This design was run with a modified .lib file in place of the original IHP SG13G2 PDK's. Gate delays, capacitances and power were changed (see the excerpt below), so these are not the results of the original IHP SG13G2. The PDK's .lef, .gds and wire RC files are unchanged.

File: src/rtl/change56_to_64_pkg.sv
// Shared definitions for the 56/64-bit width converters on the packing path.
package change56_to_64_pkg;

    localparam int IN_W      = 56;
    localparam int OUT_W     = 64;
    localparam int GROUP_IN  = 8;
    localparam int GROUP_OUT = 7;

    // Number of residual bits carried in temp after cnt input words of a group.
    // An empty group (cnt==0) carries nothing; otherwise 64-8*cnt bits remain.
    function automatic logic [6:0] residual_bits(input logic [2:0] cnt);
        if (cnt == 3'd0) begin
            return 7'd0;
        end else begin
            return 7'd64 - {1'b0, cnt, 3'b000};
        end
    endfunction

endpackage

File: src/rtl/change56_to_64.sv
// Packs a stream of 56-bit words into 64-bit words, MSB-first.
// Eight input words form a group that yields seven output words; a flush
// closes a partial group with a left-aligned, padded final word.
module change56_to_64
    import change56_to_64_pkg::*;
#(
    parameter logic [7:0] PAD_BYTE = 8'h00
) (
    input  logic              clk,
    input  logic              rst,
    input  logic              inflag,
    input  logic [IN_W-1:0]   Din,
    input  logic              flush,
    output logic [OUT_W-1:0]  Dout,
    output logic              D_flag,
    output logic              last
);

    // Group state: words accepted so far and right-aligned leftover bits.
    logic [2:0]        cnt_r;
    logic [IN_W-1:0]   temp_r;

    // Next-state values feeding the single register stage.
    logic [2:0]        cnt_nxt_s;
    logic [IN_W-1:0]   temp_nxt_s;
    logic [OUT_W-1:0]  dout_nxt_s;
    logic              dflag_nxt_s;
    logic              last_nxt_s;

    // Flush word construction helpers.
    logic [6:0]        resid_s;
    logic [6:0]        pad_shift_s;
    logic [OUT_W-1:0]  pad_mask_s;
    logic [OUT_W-1:0]  temp_ext_s;
    logic [OUT_W-1:0]  flush_word_s;

    // Left-align the residual bits and fill the low-order remainder with PAD_BYTE.
    always_comb begin
        resid_s      = residual_bits(cnt_r);
        pad_shift_s  = 7'd64 - resid_s;
        pad_mask_s   = (64'd1 << pad_shift_s) - 64'd1;
        temp_ext_s   = {8'd0, temp_r};
        flush_word_s = (temp_ext_s << pad_shift_s) | ({8{PAD_BYTE}} & pad_mask_s);
    end

    // Next-state and output selection; inflag has priority over flush.
    always_comb begin
        cnt_nxt_s   = cnt_r;
        temp_nxt_s  = temp_r;
        dout_nxt_s  = 64'd0;
        dflag_nxt_s = 1'b0;
        last_nxt_s  = 1'b0;
        if (inflag) begin
            cnt_nxt_s = cnt_r + 3'd1;
            case (cnt_r)
                3'd0: begin
                    // First word of a group only fills the residual register.
                    temp_nxt_s = Din;
                end
                3'd1: begin
                    dout_nxt_s  = {temp_r[55:0], Din[55:48]};
                    temp_nxt_s  = {8'd0, Din[47:0]};
                    dflag_nxt_s = 1'b1;
                end
                3'd2: begin
                    dout_nxt_s  = {temp_r[47:0], Din[55:40]};
                    temp_nxt_s  = {16'd0, Din[39:0]};
                    dflag_nxt_s = 1'b1;
                end
                3'd3: begin
                    dout_nxt_s  = {temp_r[39:0], Din[55:32]};
                    temp_nxt_s  = {24'd0, Din[31:0]};
                    dflag_nxt_s = 1'b1;
                end
                3'd4: begin
                    dout_nxt_s  = {temp_r[31:0], Din[55:24]};
                    temp_nxt_s  = {32'd0, Din[23:0]};
                    dflag_nxt_s = 1'b1;
                end
                3'd5: begin
                    dout_nxt_s  = {temp_r[23:0], Din[55:16]};
                    temp_nxt_s  = {40'd0, Din[15:0]};
                    dflag_nxt_s = 1'b1;
                end
                3'd6: begin
                    dout_nxt_s  = {temp_r[15:0], Din[55:8]};
                    temp_nxt_s  = {48'd0, Din[7:0]};
                    dflag_nxt_s = 1'b1;
                end
                3'd7: begin
                    // Eighth word completes the group exactly; nothing is left over.
                    dout_nxt_s  = {temp_r[7:0], Din[55:0]};
                    temp_nxt_s  = 56'd0;
                    dflag_nxt_s = 1'b1;
                    last_nxt_s  = 1'b1;
                end
                default: begin
                    cnt_nxt_s  = 3'd0;
                    temp_nxt_s = 56'd0;
                end
            endcase
        end else if (flush) begin
            if (cnt_r != 3'd0) begin
                dout_nxt_s  = flush_word_s;
                dflag_nxt_s = 1'b1;
                last_nxt_s  = 1'b1;
                cnt_nxt_s   = 3'd0;
                temp_nxt_s  = 56'd0;
            end else begin
                // Empty group: a flush has nothing to emit.
                cnt_nxt_s  = cnt_r;
                temp_nxt_s = temp_r;
            end
        end else begin
            // Idle: hold group state, outputs return to zero.
            cnt_nxt_s  = cnt_r;
            temp_nxt_s = temp_r;
        end
    end

    // Register group state and outputs; reset discards any partial group.
    always_ff @(posedge clk or negedge rst) begin
        if (!rst) begin
            cnt_r  <= 3'd0;
            temp_r <= 56'd0;
            Dout   <= 64'd0;
            D_flag <= 1'b0;
            last   <= 1'b0;
        end else begin
            cnt_r  <= cnt_nxt_s;
            temp_r <= temp_nxt_s;
            Dout   <= dout_nxt_s;
            D_flag <= dflag_nxt_s;
            last   <= last_nxt_s;
        end
    end

endmodule

File: config.mk
export PLATFORM = ihp-sg13g2
export DESIGN_NAME = change56_to_64
export DESIGN_NICKNAME = d
export VERILOG_FILES = /design/src/rtl/change56_to_64_pkg.sv /design/src/rtl/change56_to_64.sv
export SDC_FILE = /design/constraint.sdc
export NUM_CORES = 1
export LEC_CHECK = 0
export ABC_AREA = 1
export ABC_CLOCK_PERIOD_IN_PS = 2000
export BUFFER_PORTS_ARGS = -buffer_cell sg13g2_buf_2
export CORE_MARGIN = 20
export CORE_UTILIZATION = 30
export CTS_CLUSTER_SIZE = 8
export DETAILED_ROUTE_END_ITERATION = 8
export GPL_TIMING_DRIVEN = 0
export LIB_FILES = /design/modified/sg13g2_stdcell_typ_1p20V_25C.lib
export PLACE_DENSITY = 0.47
export SLEW_MARGIN = 20
export SYNTH_ARGS = -nofsm -noshare
export SYNTH_HDL_FRONTEND = slang
export SYNTH_SLANG_ARGS = --single-unit
File: constraint.sdc
create_clock -name clk -period 2 [get_ports clk]
set_clock_uncertainty 0.1 [all_clocks]
set_input_delay 0.2 -clock clk [delete_from_list [all_inputs] [get_ports clk]]
set_output_delay 0.2 -clock clk [all_outputs]
set_load 0.005 [all_outputs]
File: ihp-sg13g2_excerpts/config.mk
# From ihp-sg13g2/config.mk (excerpt)
# The design's config.mk overrides what is set with ?=.
export DONT_USE_CELLS += \
sg13g2_lgcp_1 \
sg13g2_sighold \
sg13g2_slgcp_1 \
sg13g2_dfrbp_2
export MIN_ROUTING_LAYER    ?= Metal2
export MAX_ROUTING_LAYER    ?= Metal5
File: ihp-sg13g2_excerpts/tech.lef
# From ihp-sg13g2/lef/sg13g2_tech.lef (excerpt)
LAYER Metal1
  TYPE ROUTING ;
  DIRECTION HORIZONTAL ;
  PITCH 0.42 ;
  WIDTH 0.16 ;
END Metal1
LAYER Metal2
  TYPE ROUTING ;
  DIRECTION VERTICAL ;
  PITCH 0.48 ;
  WIDTH 0.20 ;
END Metal2
LAYER Metal3
  TYPE ROUTING ;
  DIRECTION HORIZONTAL ;
  PITCH 0.42 ;
  WIDTH 0.20 ;
END Metal3
LAYER Metal4
  TYPE ROUTING ;
  DIRECTION VERTICAL ;
  PITCH 0.48 ;
  WIDTH 0.20 ;
END Metal4
LAYER Metal5
  TYPE ROUTING ;
  DIRECTION HORIZONTAL ;
  PITCH 0.42 ;
  WIDTH 0.20 ;
END Metal5
# From ihp-sg13g2/lef/sg13g2_stdcell.lef (excerpt)
SITE CoreSite
  CLASS CORE ;
  SIZE 0.48 BY 3.78 ;
END CoreSite
File: ihp-sg13g2_excerpts/setRC.tcl
# From ihp-sg13g2/setRC.tcl (excerpt)
# Resistance in kohm and capacitance in pF, per um of wire. Final timing uses extracted values instead.
set_layer_rc -layer Metal2 -resistance 2.53519E-03 -capacitance 1.69121E-04
set_layer_rc -layer Metal3 -resistance 1.54329E-03 -capacitance 1.82832E-04
set_layer_rc -layer Metal4 -resistance 6.31424E-04 -capacitance 1.66454E-04
set_layer_rc -layer Metal5 -resistance 6.84051E-04 -capacitance 8.57431E-05
set_wire_rc -signal -resistance 2.07259E-03 -capacitance 1.73072E-04
set_wire_rc -clock -resistance 2.48603E-03 -capacitance 1.44812E-04
File: ihp-sg13g2_excerpts/modified/cells.lib
/* Modified .lib (not the original IHP SG13G2 values) */
/* An excerpt, not the whole library; the values are the modified ones that the flow read. It holds,
   for a selection of cell families, the type with the most instances after synthesis (run 1). Some
   cells of the worst setup path after synthesis (run 1) are included. Delay tables are given for
   some arcs of that path, cut to the rows and columns near its slews and loads. Further tables are
   examples, with their first few index points only. Other cells, attributes and tables are omitted.
   */
/* /design/modified/sg13g2_stdcell_typ_1p20V_25C.lib (modified) */
library (sg13g2_stdcell_typ_1p20V_25C) {
  delay_model : table_lookup;
  capacitive_load_unit (1,pf);
  leakage_power_unit : "1pW";
  time_unit : "1ns";
  voltage_unit : "1V";
  input_threshold_pct_fall : 50;
  input_threshold_pct_rise : 50;
  nom_voltage : 1.2;
  output_threshold_pct_fall : 50;
  output_threshold_pct_rise : 50;
  slew_lower_threshold_pct_fall : 20;
  slew_lower_threshold_pct_rise : 20;
  slew_upper_threshold_pct_fall : 80;
  slew_upper_threshold_pct_rise : 80;
  power_lut_template (POWER_7x7ds1) {
    variable_1 : input_transition_time;
    variable_2 : total_output_net_capacitance;
  }
  lu_table_template (TIMING_DELAY_7x7ds1) {
    variable_1 : input_net_transition;
    variable_2 : total_output_net_capacitance;
  }
  power_lut_template (passive_POWER_7x1ds1) {
    variable_1 : input_transition_time;
  }
  cell (sg13g2_a22oi_1) {
    area : 10.8486;
    cell_leakage_power : 56.9346;
    pin (Y) {
      direction : "output";
      function : "!((A1*A2)+(B1*B2))";
      max_capacitance : 0.3;
      timing () {
        related_pin : "A1";
        timing_sense : negative_unate;
        timing_type : combinational;
        cell_rise (TIMING_DELAY_7x7ds1) {
          index_1 ("0.0186, 0.0966");
          index_2 ("0.001, 0.0234, 0.039");
          values ( \
            "0.0805722, 0.276469, 0.410854", \
            "0.122222, 0.326095, 0.461036" \
          );
        }
      }
    }
    pin (A1) {
      direction : "input";
      capacitance : 0.00387951;
    }
    pin (A2) {
      direction : "input";
      capacitance : 0.00386961;
    }
    pin (B1) {
      direction : "input";
      capacitance : 0.00379734;
    }
    pin (B2) {
      direction : "input";
      capacitance : 0.00376924;
    }
  }
  cell (sg13g2_buf_1) {
    area : 7.2576;
    cell_leakage_power : 70.6029;
    pin (X) {
      direction : "output";
      function : "A";
      max_capacitance : 0.3;
    }
    pin (A) {
      direction : "input";
      capacitance : 0.0024671;
    }
  }
  cell (sg13g2_buf_16) {
    area : 45.36;
    pin (X) {
      direction : "output";
      function : "A";
      max_capacitance : 4.8;
      timing () {
        related_pin : "A";
        timing_sense : positive_unate;
        timing_type : combinational;
        cell_fall (TIMING_DELAY_7x7ds1) {
          index_1 ("0.0186, 0.0966, 0.174");
          index_2 ("0.001, 0.3744, 0.624");
          values ( \
            "0.0650166, 0.133447, 0.170271", \
            "0.103162, 0.172925, 0.209659", \
            "0.128488, 0.200355, 0.237212" \
          );
        }
      }
    }
    pin (A) {
      direction : "input";
      capacitance : 0.0185844;
    }
  }
  cell (sg13g2_dfrbpq_1) {
    area : 48.9888;
    cell_leakage_power : 229.732;
    pin (Q) {
      direction : "output";
      function : "IQ";
      max_capacitance : 0.3;
      timing () {
        related_pin : "CLK";
        timing_sense : non_unate;
        timing_type : rising_edge;
        cell_fall (TIMING_DELAY_7x7ds1) {
          index_1 ("0.0186, 0.0966, 0.174");
          index_2 ("0.001, 0.0234");
          values ( \
            "0.195942, 0.26558", \
            "0.243705, 0.313503", \
            "0.275815, 0.345576" \
          );
        }
      }
    }
    pin (CLK) {
      direction : "input";
      capacitance : 0.00379446;
      internal_power () {
        rise_power (passive_POWER_7x1ds1) {
          index_1 ("0.0186, 0.0966");
          values ( \
            "0.0150236, 0.0144983" \
          );
        }
      }
    }
    pin (D) {
      direction : "input";
      capacitance : 0.00194488;
    }
    pin (RESET_B) {
      direction : "input";
      capacitance : 0.00696872;
    }
    ff (IQ,IQN) {
      clear : "RESET_B'";
      clocked_on : "CLK";
      next_state : "D";
    }
  }
  cell (sg13g2_inv_1) {
    area : 5.4432;
    cell_leakage_power : 46.6224;
    pin (Y) {
      direction : "output";
      function : "!(A)";
      max_capacitance : 0.3;
      timing () {
        related_pin : "A";
        timing_sense : negative_unate;
        timing_type : combinational;
        cell_rise (TIMING_DELAY_7x7ds1) {
          index_1 ("0.0186, 0.0966");
          index_2 ("0.001, 0.0234, 0.039");
          values ( \
            "0.0331092, 0.136684, 0.206301", \
            "0.0641318, 0.20508, 0.277471" \
          );
        }
      }
    }
    pin (A) {
      direction : "input";
      capacitance : 0.00321154;
    }
  }
  cell (sg13g2_mux2_1) {
    area : 18.144;
    cell_leakage_power : 108.389;
    pin (X) {
      direction : "output";
      function : "(!S*A0)+(S*A1)";
      max_capacitance : 0.3;
      timing () {
        related_pin : "A0";
        timing_sense : positive_unate;
        timing_type : combinational;
        cell_rise (TIMING_DELAY_7x7ds1) {
          index_1 ("0.0186, 0.0966");
          index_2 ("0.001, 0.0234");
          values ( \
            "0.101091, 0.191455", \
            "0.146533, 0.237323" \
          );
        }
      }
    }
    pin (A0) {
      direction : "input";
      capacitance : 0.00314202;
    }
    pin (A1) {
      direction : "input";
      capacitance : 0.00325961;
    }
    pin (S) {
      direction : "input";
      capacitance : 0.00570685;
    }
  }
  cell (sg13g2_nand2_1) {
    area : 7.2576;
    cell_leakage_power : 43.0602;
    pin (Y) {
      direction : "output";
      function : "!(A*B)";
      max_capacitance : 0.3;
      internal_power () {
        related_pin : "B";
        rise_power (POWER_7x7ds1) {
          index_1 ("0.0186, 0.0966, 0.174");
          index_2 ("0.001, 0.0234");
          values ( \
            "0.0022826, 0.00245524", \
            "0.00210409, 0.00229595", \
            "0.00224022, 0.00222379" \
          );
        }
      }
    }
    pin (A) {
      direction : "input";
      capacitance : 0.00372285;
    }
    pin (B) {
      direction : "input";
      capacitance : 0.00384177;
    }
  }
  cell (sg13g2_nand2_2) {
    area : 10.8864;
    pin (Y) {
      direction : "output";
      function : "!(A*B)";
      max_capacitance : 0.6;
      timing () {
        related_pin : "A";
        timing_sense : negative_unate;
        timing_type : combinational;
        cell_fall (TIMING_DELAY_7x7ds1) {
          index_1 ("0.3294, 0.6408");
          index_2 ("0.001, 0.0468");
          values ( \
            "0.10916, 0.375256", \
            "0.142058, 0.495825" \
          );
        }
      }
    }
    pin (A) {
      direction : "input";
      capacitance : 0.00721319;
    }
    pin (B) {
      direction : "input";
      capacitance : 0.00736994;
    }
  }
  cell (sg13g2_nor2_1) {
    area : 7.2576;
    cell_leakage_power : 40.6325;
    pin (Y) {
      direction : "output";
      function : "!(A+B)";
      max_capacitance : 0.3;
      internal_power () {
        related_pin : "B";
        rise_power (POWER_7x7ds1) {
          index_1 ("0.0186, 0.0966");
          index_2 ("0.001, 0.0234, 0.039");
          values ( \
            "0.0035426, 0.00420521, 0.00420918", \
            "0.0034103, 0.0038035, 0.00385983" \
          );
        }
      }
    }
    pin (A) {
      direction : "input";
      capacitance : 0.00276702;
    }
    pin (B) {
      direction : "input";
      capacitance : 0.00265634;
    }
  }
  cell (sg13g2_nor2b_1) {
    area : 9.072;
    pin (Y) {
      direction : "output";
      function : "!(A+!B_N)";
      max_capacitance : 0.3;
      timing () {
        related_pin : "B_N";
        timing_sense : positive_unate;
        timing_type : combinational;
        cell_fall (TIMING_DELAY_7x7ds1) {
          index_1 ("0.0186, 0.0966, 0.174");
          index_2 ("0.001, 0.0234");
          values ( \
            "0.071893, 0.137761", \
            "0.112635, 0.179944", \
            "0.137926, 0.206431" \
          );
        }
      }
    }
    pin (A) {
      direction : "input";
      capacitance : 0.00266037;
    }
    pin (B_N) {
      direction : "input";
      capacitance : 0.002062;
    }
  }
  cell (sg13g2_o21ai_1) {
    area : 9.072;
    cell_leakage_power : 78.5168;
    pin (Y) {
      direction : "output";
      function : "!((A1+A2)*B1)";
      max_capacitance : 0.3;
      timing () {
        related_pin : "A1";
        timing_sense : negative_unate;
        timing_type : combinational;
        cell_rise (TIMING_DELAY_7x7ds1) {
          index_1 ("0.0186, 0.0966, 0.174");
          index_2 ("0.001, 0.0234");
          values ( \
            "0.0962518, 0.322023", \
            "0.137302, 0.368686", \
            "0.163993, 0.408622" \
          );
        }
      }
    }
    pin (A1) {
      direction : "input";
      capacitance : 0.0030344;
    }
    pin (A2) {
      direction : "input";
      capacitance : 0.00300654;
    }
    pin (B1) {
      direction : "input";
      capacitance : 0.00288867;
    }
  }
}
# results with the modified .lib
Use of the excerpt's cells after synthesis (run 1)
Cells by type
  nor2_1: count 412, area 2990.1 um^2
  nand2_1: count 199, area 1444.3 um^2
  inv_1: count 166, area 903.6 um^2
  dfrbpq_1: count 125, area 6123.6 um^2
  nor2b_1: count 68, area 616.9 um^2
  a22oi_1: count 61, area 661.8 um^2
  buf_1: count 47, area 341.1 um^2
  o21ai_1: count 45, area 408.2 um^2
  nand2_2: count 4, area 43.5 um^2
  buf_16: count 1, area 45.4 um^2
  mux2_1: count 1, area 18.1 um^2
  types not in the excerpt (12): count 194, area 1839.8 um^2
  total: count 1323, area 15436.4 um^2

Slew, load and delay along the worst setup path after synthesis (run 1)
No wires, ideal clock.
Start of the path
  path kind: reg2reg
  clock arrival at the launching flip-flop: 0.0000 ns
Arc by arc
  dfrbpq_1: arc CLK->Q, edge in and out rise->fall, input slew 0.0000 ns, fanout 1, output load 0.0183 pF, arc delay 0.2382 ns, output arrival 0.2382 ns
  buf_16: arc A->X, edge in and out fall->fall, input slew 0.0813 ns, fanout 8, output load 0.0499 pF, arc delay 0.1048 ns, output arrival 0.3430 ns
  buf_8: arc A->X, edge in and out fall->fall, input slew 0.0281 ns, fanout 10, output load 0.0308 pF, arc delay 0.0804 ns, output arrival 0.4234 ns
  nor4_2: arc B->Y, edge in and out fall->rise, input slew 0.0282 ns, fanout 7, output load 0.0254 pF, arc delay 0.3127 ns, output arrival 0.7361 ns
  nand2_2: arc A->Y, edge in and out rise->fall, input slew 0.3312 ns, fanout 8, output load 0.0307 pF, arc delay 0.2823 ns, output arrival 1.0185 ns
  nor2_1: arc B->Y, edge in and out fall->rise, input slew 0.2202 ns, fanout 1, output load 0.0027 pF, arc delay 0.1091 ns, output arrival 1.1275 ns
  nor2_1: arc B->Y, edge in and out rise->fall, input slew 0.0920 ns, fanout 1, output load 0.0020 pF, arc delay 0.0554 ns, output arrival 1.1829 ns
  nor2b_1: arc B_N->Y, edge in and out fall->fall, input slew 0.0348 ns, fanout 1, output load 0.0032 pF, arc delay 0.0867 ns, output arrival 1.2696 ns
  inv_1: arc A->Y, edge in and out fall->rise, input slew 0.0314 ns, fanout 1, output load 0.0019 pF, arc delay 0.0428 ns, output arrival 1.3124 ns
At the end point
  arrival time: 1.3124 ns
  data required time: 1.7488 ns
  slack: 0.4364 ns

# results with the modified .lib
==> results.rst, run 1 <==
.. list-table::
   :header-rows: 1

   * - Metric
     - Value
   * - Outcome
     - finished, violations left
   * - Violations in the final reports
     - max-fanout violations
   * - Worst hold slack after final layout
     - between 0.03 and 0.04 ns
   * - Clock buffers created by TritonCTS
     - 49
   * - Core Util, Final
     - 39.8%
   * - Number of optimization iterations in the first detailed-route pass
     - 4
   * - Die area
     - 71200 µm²
   * - Worst ir drop on vdd
     - about 8.6 mV
   * - Total track usage
     - a little under an eighth
   * - Delay of the slowest critical-path stage
     - 0.28 ns
   * - Power Density
     - 567 nW/µm²
   * - Setup violations, final
     - 0
   * - RSZ-0062 raised after global routing
     - true
   * - Number of cells on the worst hold path
     - 3
   * - Library cell contributing the largest single delay on the critical path
     - sg13g2_buf_1
   * - CTS tree
     - done
   * - Die width
     - roughly 270 µm
   * - Yosys warning count
     - 1
   * - Buffer depth of the longest clock path
     - 3
   * - First-pass GRT wire length
     - 87900 µm
   * - IO Port Bufs
     - around 120
   * - Main area contributors after synthesis
     - sg13g2_dfrbpq_1, sg13g2_nor2_1, sg13g2_nand2_1, sg13g2_inv_1, sg13g2_nor3_1
   * - Kind of capture point of the worst setup path
     - flop
   * - Critical Path RT
     - 2.14 ns
   * - Non-filler cells, final
     - between 1.5k and 2k
   * - HPWL after detailed placement
     - 51800 µm
   * - Path category of the worst min-delay check
     - in -> reg
   * - Flop2flop setup slack
     - between 0.01 and 0.015 ns
   * - Via count
     - a little over 10k
   * - Cell type with the highest aggregate area in the netlist
     - sg13g2_dfrbpq_1
   * - Leading cell type by number of instances after synthesis
     - sg13g2_nor2_1
   * - Pins Over Slew Limit
     - 0
   * - # clock sinks
     - ~130
   * - Headroom to the max-slew limit
     - 82.9%
   * - Via count of the first global-routing pass
     - 10.3k
   * - Maximum fanout along the worst path
     - 8
   * - Starting Density
     - between 30% and 40%
   * - Post-synthesis to final-layout area growth
     - 30.4%
   * - Minimum clock period
     - 1.99 ns
   * - I/O pin count
     - 126
   * - Commonest register cell after synthesis
     - sg13g2_dfrbpq_1
   * - Sequential cell area
     - 6130 µm²
   * - Startpoint of the most critical register-to-register path
     - cnt_r[1]$_DFFE_PN0P_
   * - Remaining global-route overflow
     - 0
   * - Floorplan die height
     - 267 µm
   * - Reported max-cap violation count
     - 0
   * - Combined area of the multi-input logic cells
     - 7870 µm²
   * - Iteration-0 DRC Markers
     - 755
   * - Final hold violation count
     - 0
   * - Leak pwr
     - roughly 1300 nW
   * - CTS H-Tree Depth
     - 5
   * - Placed cell count
     - 1537
   * - Number of nets in the finished design
     - 1704
   * - Rows
     - 59
   * - Most instantiated cells after synthesis
     - sg13g2_nor2_1, sg13g2_nand2_1, sg13g2_inv_1
   * - Antenna violations before repair
     - 0
   * - Avg Cell Area, Syn
     - 11.7 µm²
   * - Area share of the leading cell type in the synthesized netlist
     - approximately 40%
   * - Fraction of final layout cells sized beyond drive strength 1
     - 21.3%
   * - Post-detailed-routing wire length
     - 63700 µm
   * - DRC Markers
     - 0
   * - Root buffer cell
     - sg13g2_buf_8
   * - Endpoint of the worst register-to-register path
     - Dout[22]$_DFF_PN0_
   * - Core area
     - approximately 51000 µm²
   * - Data arrival, critical path
     - ~2.1 ns
   * - Post-DRT Antenna Nets
     - 0
   * - Hold path startpoint
     - Din[27]
   * - Post-DR wirelength/cell
     - slightly below 40 µm
   * - Final estimated routing congestion in global placement
     - 0.549
   * - Fill cell total of the finished layout
     - 3448
   * - Dominant cell type by count on the critical path
     - sg13g2_nor2_1
   * - Max-fanout violation count
     - 1
   * - Transition at the pin with the smallest max-transition slack
     - 0.428 ns
   * - Clk pin slew, worst setup/hold paths
     - 0.04 ns
   * - Cell depth of the worst flop-to-flop path
     - 12
   * - Share of the cycle needed by the critical path after routing
     - between 90% and 100%
   * - Cell area after technology mapping
     - 15400 µm²
   * - Worst Hold Path EP
     - temp_r[27]$_DFFE_PN0P_
   * - Antenna Diode Count
     - 0
   * - Setup Crit Path Kind
     - reg -> reg
   * - Max Clk Rate
     - slightly above 500 MHz
   * - Detail-routed via count per cell
     - between 6 and 7
   * - Tap Count
     - 0
   * - Largest net degree at the start of global routing
     - 17
   * - Proportion of synthesized chip area in sequential cells
     - between 30% and 40%
   * - Number of standard cells after synthesis
     - 1323
   * - Number of distinct standard cells referenced by the synthesized netlist
     - 23
   * - Later-pin clock latency in the skew report
     - slightly above 0.4 ns
   * - Startpoint class of the critical path
     - flop
   * - Critical path cell sequence
     - buf_8 > buf_8 > nand2_2 > buf_1 > buf_1 > nor3_1 > nor2_1 > nand2_1 > nor2_1 > nor2_1 > nor2b_2 > inv_1
   * - Post-synthesis sequential element count
     - 125
   * - Post-synthesis net count
     - approximately 1.4k
==> critical path: cells and delay by family, from the launching register on <==
family                 cells  cell delay [ns]
and+or+nand+nor            7             0.81
DFF                        1             0.23
buffers and inverters      5             0.68
==> worst max-delay path by stage <==
stage	start	to	slack [ns]	cells after the start
6_report	cnt_r[1]$_DFFE_PN0P_	Dout[22]$_DFF_PN0_	0.01	12
3_3_place_gp	rst	Dout[37]$_DFF_PN0_	-0.85	1
4_1_cts	cnt_r[1]$_DFFE_PN0P_	Dout[2]$_DFF_PN0_	-0.02	13
2_1_floorplan	cnt_r[2]$_DFFE_PN0P_	Dout[32]$_DFF_PN0_	0.44	8
5_1_grt	cnt_r[2]$_DFFE_PN0P_	Dout[22]$_DFF_PN0_	-0.03	11
3_5_place_dp	cnt_r[1]$_DFFE_PN0P_	temp_r[51]$_DFFE_PN0P_	-0.97	15
==> metal layers <==
metal | global-route usage, % | part of all wire, % | up-vias | routed length (µm)
Metal5 | 0.268 | 1.1 | - | 698
Metal4 | 1.02 | 8.3 | 46 | 5260
Metal3 | 19.9 | 48 | 541 | 30600
Metal2 | 25.7 | 43 | 4930 | 27200
Metal1 | - | - | 4851 | -
==> where the power goes <==
part           internal, W  switching, W  total, W
sequential         0.00533      0.000184   0.00551
combinational     0.000978       0.00142   0.00240
clock              0.00233       0.00117   0.00350
total              0.00864       0.00278    0.0114
==> state kept, by name (all words and copies together) (netlist names) <==
| signal | flops |
|---|---|
| last | 1 |
| cnt_r | 3 |
| D_flag | 1 |
| temp_r | 56 |
| Dout | 64 |
==> final cells by class <==
class,instances,area share [%]
buffer,75,3.93
clock buffer,52,7.69
sequential,125,30.4
multi-input combinational,948,39.1
timing repair buffer,273,14.0
inverter,172,4.86
==> cell usage in the layout, fill, tap and decap left out <==
cell type / n
sg13g2_o21ai_1: 45
sg13g2_a22oi_1: 61
sg13g2_nand3_1: 26
sg13g2_buf_16: 17
sg13g2_buf_4: 30
sg13g2_dfrbpq_2: 3
sg13g2_nor2_1: 383
sg13g2_nor3_2: 5
sg13g2_nand2_2: 19
sg13g2_buf_1: 119
sg13g2_nor2b_1: 60
sg13g2_a21oi_1: 48
sg13g2_nor2b_2: 8
sg13g2_buf_2: 163
sg13g2_a21oi_2: 1
sg13g2_mux2_1: 1
sg13g2_inv_1: 163
sg13g2_buf_8: 61
sg13g2_nor2_2: 34
sg13g2_inv_4: 7
sg13g2_nand2_1: 184
sg13g2_nand2b_1: 1
sg13g2_inv_2: 2
sg13g2_nor4_2: 1
sg13g2_dlygate4sd3_1: 10
sg13g2_nand4_1: 1
sg13g2_dfrbpq_1: 122
sg13g2_nor3_1: 70
==> stage by stage <==
step	setup WS (ns)	total power (W)	instance area, µm²	TNS (ns)
2_1_floorplan	0.436	0.00660	15400	0
4_1_cts	-0.0209	0.0113	19700	-0.0415
5_1_grt	-0.0268	0.0118	20100	-0.0484
3_3_place_gp	-0.846	0.00757	16500	-99.04
3_5_place_dp	-0.972	0.00764	17200	-67.62
6_report	0.0122	0.0114	20100	0
==> cell families after synthesis <==
logic type / count (synthesis) / synth area share (%)
compound gates: 155 / 9.81
buf+inv: 250 / 10.8
flops: 125 / 39.7
mux: 1 / 0.118
simple gates: 792 / 39.6
==> what timing repair did <==
| action | 4_1_cts | 5_1_grt |
|---|---|---|
| resized for setup | 137 | 60 |
| endpoints found under the hold margin | 6 | 4 |
| setup buffers | 33 | 16 |
| setup endpoints to repair | 124 | 104 |
| pin swaps | 35 | 18 |
| hold buffers | 6 | 4 |
(Power assumes the default switching activity.)
==> run 2: changes to the inputs <==
--- a/config.mk
+++ b/config.mk
@@ -9,12 +9,12 @@
 export ABC_CLOCK_PERIOD_IN_PS = 2000
 export BUFFER_PORTS_ARGS = -buffer_cell sg13g2_buf_2
 export CORE_MARGIN = 20
-export CORE_UTILIZATION = 30
+export CORE_UTILIZATION = 43
 export CTS_CLUSTER_SIZE = 8
 export DETAILED_ROUTE_END_ITERATION = 8
 export GPL_TIMING_DRIVEN = 0
 export LIB_FILES = /design/modified/sg13g2_stdcell_typ_1p20V_25C.lib
-export PLACE_DENSITY = 0.47
+export PLACE_DENSITY = 0.63
 export SLEW_MARGIN = 20
 export SYNTH_ARGS = -nofsm -noshare
 export SYNTH_HDL_FRONTEND = slang
==> constraint.sdc (replaced) <==
create_clock -name clk -period 2 [get_ports clk]
set_clock_uncertainty 0.1 [all_clocks]
set_input_delay 0.4 -clock clk [delete_from_list [all_inputs] [get_ports clk]]
set_output_delay 0.4 -clock clk [all_outputs]
set_load 0.005 [all_outputs]
# results with the modified .lib
==> run 2 against run 1 <==
Against the previous run:
- the run still ends with max-fanout violations unresolved
- via count up 3.8%
- setup slack better by 0.035 ns
- final area up 0.75%
- total power down 0.26%
- sequential power about the same
- first-iteration DRC count up 49%
- clock power about the same
- flip-flop and latch count unchanged
- routed wire length down 9.6%
- global-route usage up 2.7 points
- worst hold slack better by 0.16 ns
==> results.rst, run 2 (synthesis gave the netlist of run 1 again) <==
.. list-table::
   :header-rows: 1

   * - Metric
     - Value
   * - Die width
     - 229 µm (-14%)
   * - Post-DRT Antenna Nets
     - 0 (unchanged)
   * - Starting Density
     - 44.1% (+14 points)
   * - Metal3 routed WL
     - 27400 µm (-11%)
   * - Final estimated routing congestion in global placement
     - 0.581 (+5.9%)
   * - Final hold violation count
     - 0 (unchanged)
   * - Post-synthesis to final-layout area growth
     - 31.4%
   * - Root buffer cell
     - sg13g2_buf_8
   * - Post-DR wirelength/cell
     - 35.0 µm (-9.6%)
   * - Violations in the final reports
     - max-fanout violations
   * - Pins Over Slew Limit
     - 0 (unchanged)
   * - CTS tree
     - done
   * - Clk pin slew, worst setup/hold paths
     - 0.03 ns (about the same)
   * - IO Port Bufs
     - 121 (unchanged)
   * - Kind of capture point of the worst setup path
     - flop
   * - Core area
     - 35000 µm² (-31%)
   * - Post-route Metal2 wirelength
     - 22300 µm (-18%)
   * - First-pass GRT wire length
     - 79700 µm (-9.3%)
   * - Uppermost layer routed
     - Metal5
   * - Remaining global-route overflow
     - 0 (unchanged)
   * - Headroom to the max-slew limit
     - 86.9% (+4.0 points)
   * - Leading cell types in the layout, fill and taps excluded
     - sg13g2_nor2_1, sg13g2_nand2_1, sg13g2_buf_2
   * - # clock sinks
     - 125 (unchanged)
   * - Max Clk Rate
     - 512 MHz (+1.8%)
   * - Floorplan die height
     - 229 µm (-14%)
   * - Iteration-0 DRC Markers
     - 1128 (+49%)
   * - Antenna violations before repair
     - 0 (unchanged)
   * - Share of the cycle needed by the critical path after routing
     - 97.7% (-1.7 points)
   * - Antenna Diode Count
     - 0 (unchanged)
   * - Data arrival, critical path
     - 2.06 ns (-0.07 ns)
   * - Worst hold slack after final layout
     - 0.196 ns (+0.159 ns)
   * - Core Util, Final
     - 57.9% (+18 points)
   * - Number of nets in the finished design
     - 1705 (+0.059%)
   * - Maximum fanout along the worst path
     - 8 (unchanged)
   * - Setup violations, final
     - 0 (unchanged)
   * - Minimum clock period
     - 1.95 ns (-0.0346 ns)
   * - Reported max-cap violation count
     - 0 (unchanged)
   * - Fill cell total of the finished layout
     - 2070 (-40%)
   * - Number of flip-flops in the largest register
     - 64 (unchanged)
   * - Tap Count
     - 0 (unchanged)
   * - Final design area excluding fillers
     - 20300 µm² (+0.75%)
   * - Via count of the first global-routing pass
     - 10.1k (-2.3%)
   * - Fraction of final layout cells sized beyond drive strength 1
     - 23.9% (+2.6 points)
   * - Total track usage
     - 14.3% (+2.7 points)
   * - DRC Markers
     - 0 (unchanged)
   * - Path category of the worst min-delay check
     - in -> reg
   * - Detail-routed via count per cell
     - 6.54 (+3.8%)
   * - Transition at the pin with the smallest max-transition slack
     - 0.329 ns (-0.0992 ns)
   * - RSZ-0062 raised after global routing
     - true
   * - Proportion of power drawn by flip-flops and latches
     - 48.3% (about the same)
   * - I/O pin count
     - 126 (unchanged)
   * - Logic pwr share
     - 21.1% (about the same)
   * - Clock buffers created by TritonCTS
     - 49 (unchanged)
   * - Power, Total
     - 0.0114 W (-0.26%)
   * - Post-detailed-routing wire length
     - 57600 µm (-9.6%)
   * - CTS H-Tree Depth
     - 5 (unchanged)
   * - Via count
     - 10.8k (+3.8%)
   * - Post-placement cell area
     - 17200 µm² (about the same)
   * - Max-fanout violation count
     - 1 (unchanged)
   * - Part of the power in the clock network
     - 30.5% (-0.2 points)
   * - Critical Path RT
     - 2.11 ns (-0.03 ns)
   * - Switching component of the power
     - 0.00273 W (-1.8%)
   * - Buffer depth of the longest clock path
     - 3 (unchanged)
   * - HPWL after detailed placement
     - 46200 µm (-11%)
   * - Worst ir drop on vdd
     - 19.5 mV (+130%)
   * - Rows
     - 49 (-17%)
   * - Power Density
     - 561 nW/µm² (-1.0%)
   * - Leak pwr
     - 656 nW (-49%)
   * - Flop2flop setup slack
     - 0.05 ns (+0.03 ns)
   * - Startpoint class of the critical path
     - flop
   * - Setup WS pre-CTS
     - -0.956 ns (+0.0161 ns)
   * - Final WS setup
     - 0.0469 ns (+0.0346 ns)
   * - Largest net degree at the start of global routing
     - 17 (unchanged)
   * - Metal4 WL
     - 7190 µm (+37%)
   * - Top register by number of flip-flops
     - Dout
   * - Internal power component
     - 0.00866 W (+0.23%)
   * - Outcome
     - finished, violations left
   * - Most frequent standard cell in the layout excluding fill and tap cells
     - sg13g2_nor2_1
   * - Largest regs
     - Dout (64), temp_r (56), cnt_r (3)
   * - Fraction of power spent switching nets
     - 24.0% (-0.37 points)
   * - Later-pin clock latency in the skew report
     - 0.40 ns (about the same)
   * - Die area
     - 52700 µm² (-26%)
   * - Setup Crit Path Kind
     - reg -> reg
   * - Number of optimization iterations in the first detailed-route pass
     - 5 (+1)
-- run 2: cell types whose count changed in the layout (fill, tap and decap cells not counted), sizes merged --
cell / before / now
buf: 390 / 401
dlygate4sd3: 10 / 0
-- run 2: power by group through the flow --
stage / clock network, W / logic, W / registers (W)
CTS: 0.00347 / 0.00218 / 0.00550
floorplan: 0 / 0.00113 / 0.00547
finish: 0.00348 / 0.00241 / 0.00550
global route: 0.00361 / 0.00257 / 0.00553
global placement: 0 / 0.00193 / 0.00555
detailed placement: 0 / 0.00202 / 0.00553
-- run 2: final timing paths --
| kind | endpoint | start | cells past startpoint |
|---|---|---|---|
| max in group asynchronous | Dout[46]$_DFF_PN0_ | rst | 6 |
| setup reg to reg | Dout[47]$_DFF_PN0_ | cnt_r[0]$_DFFE_PN0P_ | 12 |
| min in group asynchronous | temp_r[47]$_DFFE_PN0P_ | rst | 3 |
| hold / removal | temp_r[51]$_DFFE_PN0P_ | Din[51] | 3 |
| hold reg to reg | temp_r[54]$_DFFE_PN0P_ | temp_r[54]$_DFFE_PN0P_ | 2 |
| setup / recovery | Dout[47]$_DFF_PN0_ | cnt_r[0]$_DFFE_PN0P_ | 12 |
-- run 2: layer usage --
layer,vias to the layer above,track usage (%)
Metal3,845,24.6
Metal2,4969,31.4
Metal5,-,0.173
Metal4,101,1.67
Metal1,4849,-
-- run 2: timing repair --
action                                  4_1_cts  5_1_grt
gates resized for setup                     127      124
setup buffers                                32       34
endpoints found under the setup margin      122      109
endpoints found under the hold margin         0        0
pin swaps                                    24       49
hold buffers                                  0        0
-- run 2: critical path: stages (launching register included) --
cell	delay, ns
sg13g2_dfrbpq_2	0.24
sg13g2_buf_8	0.08
sg13g2_buf_8	0.09
sg13g2_buf_2	0.10
sg13g2_buf_8	0.10
sg13g2_nor2_2	0.06
sg13g2_buf_8	0.12
sg13g2_buf_4	0.10
sg13g2_buf_8	0.09
sg13g2_nand2_1	0.06
sg13g2_nand3_1	0.31
sg13g2_nand2_1	0.13
sg13g2_nand3_1	0.16
-- run 2: cell type report --
class / instances / area, µm² / area share [%]
Timing Repair Buffer: 277 / 2880 / 14.2
Sequential cell: 125 / 6130 / 30.2
Buffer: 72 / 737 / 3.63
Clock buffer: 52 / 1550 / 7.63
Multi-Input combinational cell: 948 / 8000 / 39.4
Inverter: 172 / 991 / 4.88
-- run 2: through the flow --
step / setup TNS [ns] / std cells
after global routing: -0.123 / 1646
after global placement: -114.66 / 1444
after CTS: 0 / 1619
final: 0 / 1646
after floorplan: 0 / 1323
after detailed placement: -67.15 / 1538
